## src/rtl/branch_predictor.sv

```systemverilog
// rtl/branch_predictor.sv - direct-mapped BTB branch predictor with 2-bit counters and perf counters
module branch_predictor #(
   parameter int IDX_W = 4,
   parameter int CNT_W = 32
) (
   input  logic             clk,
   input  logic             rst,
   input  logic [31:0]      if_pc,
   output logic             pred_hit,
   output logic             pred_taken,
   output logic [31:0]      pred_npc,
   input  logic             upd_valid,
   input  logic             upd_ifid_wr,
   input  logic [31:0]      upd_pc,
   input  logic [31:0]      upd_pred_npc,
   input  logic [31:0]      upd_actual_npc,
   input  logic [31:0]      upd_target,
   output logic [CNT_W-1:0] stat_branches,
   output logic [CNT_W-1:0] stat_mispred
);

   localparam int DEPTH = 1 << IDX_W;
   localparam int TAG_W = 30 - IDX_W;
   localparam logic [31:0] UNRESOLVED = 32'hFFFF_FFFF;
   localparam logic [CNT_W-1:0] CNT_MAX = {CNT_W{1'b1}};

   // Table storage, one slot per index
   logic             valid_q  [DEPTH];
   logic [TAG_W-1:0] tag_q    [DEPTH];
   logic [31:0]      target_q [DEPTH];
   logic [1:0]       ctr_q    [DEPTH];

   logic [IDX_W-1:0] if_idx;
   logic [TAG_W-1:0] if_tag;
   logic [IDX_W-1:0] upd_idx;
   logic [TAG_W-1:0] upd_tag;
   logic             commit;
   logic             taken_res;
   logic             upd_hit;
   logic             mispred;
   logic [1:0]       ctr_cur;
   logic [1:0]       ctr_inc;
   logic [1:0]       ctr_dec;

   // Fetch-side lookup: purely combinational, sees pre-update table contents
   always_comb begin
      if_idx     = if_pc[IDX_W+1:2];
      if_tag     = if_pc[31:IDX_W+2];
      pred_hit   = valid_q[if_idx] && (tag_q[if_idx] == if_tag);
      pred_taken = pred_hit && ctr_q[if_idx][1];
      pred_npc   = pred_taken ? target_q[if_idx] : (if_pc + 32'd4);
   end

   // Resolution decode: a branch trains only on the cycle it actually leaves ID
   always_comb begin
      upd_idx   = upd_pc[IDX_W+1:2];
      upd_tag   = upd_pc[31:IDX_W+2];
      commit    = upd_valid && upd_ifid_wr && (upd_actual_npc != UNRESOLVED);
      // A target equal to the fall-through address is indistinguishable from not taken
      taken_res = (upd_actual_npc == upd_target) && (upd_actual_npc != (upd_pc + 32'd4));
      upd_hit   = valid_q[upd_idx] && (tag_q[upd_idx] == upd_tag);
      mispred   = (upd_pred_npc != upd_actual_npc);
      ctr_cur   = ctr_q[upd_idx];
      ctr_inc   = (ctr_cur == 2'b11) ? 2'b11 : (ctr_cur + 2'b01);
      ctr_dec   = (ctr_cur == 2'b00) ? 2'b00 : (ctr_cur - 2'b01);
   end

   // Table training: strengthen/weaken on hit, allocate only on a taken miss
   always_ff @(posedge clk or posedge rst) begin
      if (rst) begin
         for (int i = 0; i < DEPTH; i++) begin
            valid_q[i]  <= 1'b0;
            tag_q[i]    <= '0;
            target_q[i] <= '0;
            ctr_q[i]    <= 2'b01;
         end
      end else if (commit) begin
         if (upd_hit) begin
            if (taken_res) begin
               ctr_q[upd_idx]    <= ctr_inc;
               target_q[upd_idx] <= upd_target;
            end else begin
               ctr_q[upd_idx]    <= ctr_dec;
            end
         end else if (taken_res) begin
            valid_q[upd_idx]  <= 1'b1;
            tag_q[upd_idx]    <= upd_tag;
            target_q[upd_idx] <= upd_target;
            ctr_q[upd_idx]    <= 2'b10;
         end
      end
   end

   // Saturating performance counters
   always_ff @(posedge clk or posedge rst) begin
      if (rst) begin
         stat_branches <= '0;
         stat_mispred  <= '0;
      end else if (commit) begin
         if (stat_branches != CNT_MAX) begin
            stat_branches <= stat_branches + 1'b1;
         end
         if (mispred && (stat_mispred != CNT_MAX)) begin
            stat_mispred <= stat_mispred + 1'b1;
         end
      end
   end

endmodule
```

## config.mk

```make
export PLATFORM = ihp-sg13g2
export DESIGN_NAME = branch_predictor
export DESIGN_NICKNAME = d
export VERILOG_FILES = /design/src/rtl/branch_predictor.sv
export SDC_FILE = /design/constraint.sdc
export NUM_CORES = 2
export LEC_CHECK = 0
export BUFFER_PORTS_ARGS = -buffer_cell sg13g2_buf_2
export CORE_MARGIN = 18
export CORE_UTILIZATION = 50
export CTS_CLUSTER_DIAMETER = 100
export CTS_CLUSTER_SIZE = 4
export DETAILED_ROUTE_END_ITERATION = 8
export PLACE_DENSITY = 0.69
export RECOVER_POWER = 50
export REMOVE_ABC_BUFFERS = 1
export SYNTH_ARGS = -nofsm -noshare
export SYNTH_HDL_FRONTEND = slang
export SYNTH_SLANG_ARGS = --single-unit
```

## constraint.sdc

```tcl
create_clock -name clk -period 52 [get_ports clk]
set_input_delay 2.6 -clock clk [delete_from_list [all_inputs] [get_ports clk]]
set_output_delay 2.6 -clock clk [all_outputs]
set_load 0.02 [all_outputs]
```

==> results.txt <==
* Status: finished with violations
* Violated checks: fanout limit
- DIE AREA: about 240000 um2
* Root cell of the clock tree: sg13g2_buf_16
- The top cell types in the final layout, fill and taps aside, are sg13g2_mux2_1, sg13g2_dfrbpq_1, sg13g2_buf_1, sg13g2_mux4_1, sg13g2_buf_16.
- The H-tree was split into 6 levels.
- Number of global-route vias before repair: between 30k and 40k
* Clk Latency, worst-skew pair: 0.43 ns
- Number of diodes added for antenna fixing: 0
- Estimated wirelength of the detail-placed design: between 150000 and 200000 um
* Clock input transition at the sequential cells of the worst setup and hold paths: about 0.02 ns
* # hold bufs at CTS: 0
* Number of buffers on the longest clock path: 4
- # IOs: approximately 260
- Detailed-route wire length: between 200000 and 250000 um
* Share of total power consumed by net switching: roughly 16%
- After detailed placement, the total cell area comes to roughly 100000 um2.
* Row count: 119
* Most common library cell in the layout ignoring fill and taps: sg13g2_mux2_1
- Sequential cell fraction of total power: a little over two fifths
* Synthesized area: between 100000 and 150000 um2
- RSZ-0062 raised after global routing: false
* Clock tree from TritonCTS: done
- Routability cong.: ~0.54
* Pin count of the biggest net entering global routing: 17
- Number of different library cells in the post-synthesis netlist: 34
- Tracing the worst setup path back leads to its startpoint at if_pc[2].
* Sequential share of the synthesized area: between 40% and 50%
* Net Switching: approximately 0.42 mW
* Well-tap cell count: 0
- Die Span X: slightly below 500 um
- Final worst path period need: approximately 10 ns
- Classification of the worst-slack hold path: reg2reg
- Fraction of the cycle the final worst path needs: about a fifth
- The total overflow left after global routing is 0.
* Post-synthesis instance total: 3994
- For this design the ratio of total power to cell area is around 22 nW/um2.
* Total core area: between 200000 and 250000 um2
* Critical Setup Path Class: in2out
- The most used flip-flop cell after synthesis is sg13g2_dfrbpq_1.
- Non-Filler Cell Area, Final: approximately 120000 um2
* Category of the worst setup path launch point: input port
- Final total negative setup slack: 0 ns
- Max-slew violation total from the final report: 0
- Largest area contributor in the netlist: sg13g2_dfrbpq_1
- Wire length on Metal4: roughly 11000 um
* Final setup viols: 0
- The floorplan step set the die height to roughly 500 um.
* Max-capacitance violation count: 0
- The clock arrives with 0.01766 ns of skew.
- Count of filler cells inserted in the layout: roughly 9.4k
- After detailed routing, the number of vias per cell comes to between 7 and 8.
- Summed over all cells, the static leakage comes to between 6000 and 7000 nW.
- For this run, design rule violations remaining after detail routing come to 0.
- Initial detailed-routing violation count: between 2k and 2.5k
- At the worst endpoint, the arrival time is 7.57 ns.
* Number of hold violations in the final report: 0
- YS warnings: 1
- After synthesis, the cell types taking the most area are sg13g2_dfrbpq_1, sg13g2_mux2_1, sg13g2_mux4_1.
- The internal power of the cells totals ~2.1 mW.
* Pre-antenna DRT Iters: 5
- Wire length on Metal2: between 100000 and 150000 um
- Hold wc startpoint: stat_branches[11]
* Average detailed-routed wire length per instance: approximately 50 um
- At the worst endpoint, the required time is about 49 ns.
- The clock network is responsible for 53.0% of the overall power.
- Critical path peak fanout: 8
* Total via count after detailed routing: 36.78k
- Register bit total from synthesis: about 1.0k
- Transition time at the pin with the least slew margin: 0.9836 ns
- Register cell area after layout: 50950 um2
- After synthesis, the mean cell area works out to about 26 um2.
- Comb pwr share: 4.4%
- Slew HR: between 60% and 70%
- Endpoint class of the critical path: output port
- The clock drives roughly 1.0k sinks.
* NumNets Final: between 4k and 5k
- In this run the biggest area consumer among cell types represents between 40% and 50% of the synthesized area.
- The area growth from synthesis to layout is 15.48%.
- Detailed routing placed a total of approximately 110000 um of wire on Metal3.
* Initial antenna violation count: 2
* Worst voltage drop across the vdd grid: ~0.34 mV
- In this run, post-CTS repair resized a total of 0 instances.
- For this run, the top clock speed supported by timing is 0.09832 GHz.
- Buffers inserted during clock tree synthesis total ~340.
- Initial core utilization: between 50% and 60%
* Pins over their fanout limit: 1
- The multi-input combinational cells in the finished layout cover a total of ~44000 um2.
- Wire length of the first global-routing pass: approximately 340000 um
- DRT antenna net count: 0
- Setup fix buffers added after clock tree synthesis: 0
* Gr usage total: approximately 13%
- In the final layout, the share of cells above drive strength 1 is 12.00%.
- Worst reg2reg startpoint: tag_q[117]
- The count of buffers added on input and output ports is around 260.
worst paths after layout:
| kind | end | slack, ns | cells after the start |
|---|---|---|---|
| worst max-delay path | pred_npc[18] | 41.83 | 19 |
| worst min-delay path | stat_branches[11] | 0.28 | 1 |
| worst max register to register | tag_q[285] | 48.01 | 12 |
| worst min register to register | stat_branches[11] | 0.28 | 1 |
| max in group asynchronous | stat_mispred[9] | 47.06 | 12 |
| min in group asynchronous | stat_branches[4] | 2.46 | 2 |
cell type report:
class,instances,share of cell area [%]
clock buffer,357,13.66
inverter,83,0.3810
clock inverter,3,0.01530
sequential,1040,42.97
timing repair buffer,879,5.680
multi-input combinational,2380,37.30
cells in the mapped netlist (20+ instances only):
cell,instances
sg13g2_mux2_1,1069
sg13g2_dfrbpq_1,1040
sg13g2_mux4_1,388
sg13g2_buf_1,256
sg13g2_xnor2_1,119
sg13g2_xor2_1,107
sg13g2_buf_8,83
sg13g2_inv_1,83
sg13g2_nand3_1,81
sg13g2_nand2_1,74
sg13g2_nand2b_1,60
sg13g2_nor2_1,56
sg13g2_buf_2,55
sg13g2_a22oi_1,54
sg13g2_buf_4,54
sg13g2_nand4_1,54
sg13g2_o21ai_1,52
sg13g2_buf_16,43
sg13g2_nor4_1,40
sg13g2_nor3_1,35
sg13g2_and2_1,32
sg13g2_nor2b_1,32
sg13g2_a21oi_1,25
sg13g2_and4_1,20
registers in the layout, indices dropped and copies added (netlist names):
register,count
target_q,512
tag_q,416
ctr_q,32
stat_branches,32
stat_mispred,32
valid_q,16
cell families after synthesis:
group	synth area share [%]
XOR/XNOR	3.195
flip-flops	49.62
buffers and inverters	7.305
multiplexers	33.29
AO/OA/AOI/OAI	1.475
AND/OR/NAND/NOR	5.119
per-layer routing:
metal,vias up,global-route usage (%),share of wire [%]
Metal2,18220,29.62,50
Metal4,33,0.6459,4.5
Metal5,-,0.04955,0.21
Metal3,1113,20.79,45
Metal1,17410,-,-
stage by stage:
step / cells / hold WS (ns) / setup WS, ns / utilization [%] / power, mW
2_1_floorplan: 3503 / 0.2630 / 31.78 / - / 1.211
3_3_place_gp: 4382 / 0.2774 / 41.89 / 50.34 / 1.209
3_5_place_dp: 4382 / 0.2783 / 41.84 / 50.34 / 1.210
4_1_cts: 4742 / 0.2843 / 41.80 / 58.30 / 2.550
5_1_grt: 4742 / 0.2934 / 41.59 / 58.24 / 2.594
6_report: 4742 / 0.2792 / 41.83 / 58.24 / 2.558
power groups by stage:
| stage | clock (mW) | sequential, mW | combinational [mW] |
|---|---|---|---|
| 6_report | 1.35 | 1.09 | 0.112 |
| 5_1_grt | 1.38 | 1.09 | 0.118 |
| 3_3_place_gp | 0 | 1.10 | 0.111 |
| 4_1_cts | 1.35 | 1.09 | 0.112 |
| 3_5_place_dp | 0 | 1.10 | 0.112 |
| 2_1_floorplan | 0 | 1.16 | 0.0524 |
worst max-delay path, cell delays in order:
cell and delay (ns):
sg13g2_buf_2 0.16, sg13g2_buf_1 0.35, sg13g2_buf_1 0.33, sg13g2_buf_1 0.35, sg13g2_buf_1 0.31, sg13g2_buf_1 0.33
sg13g2_buf_1 0.35, sg13g2_mux4_1 0.32, sg13g2_mux4_1 0.21, sg13g2_xnor2_1 0.18, sg13g2_nand4_1 0.14, sg13g2_nor3_1 0.11
sg13g2_nand4_1 0.15, sg13g2_or4_1 0.51, sg13g2_buf_1 0.28, sg13g2_buf_1 0.28, sg13g2_buf_1 0.25, sg13g2_mux2_1 0.20
sg13g2_buf_2 0.12
Note: power is estimated with default switching activity, not from simulation.
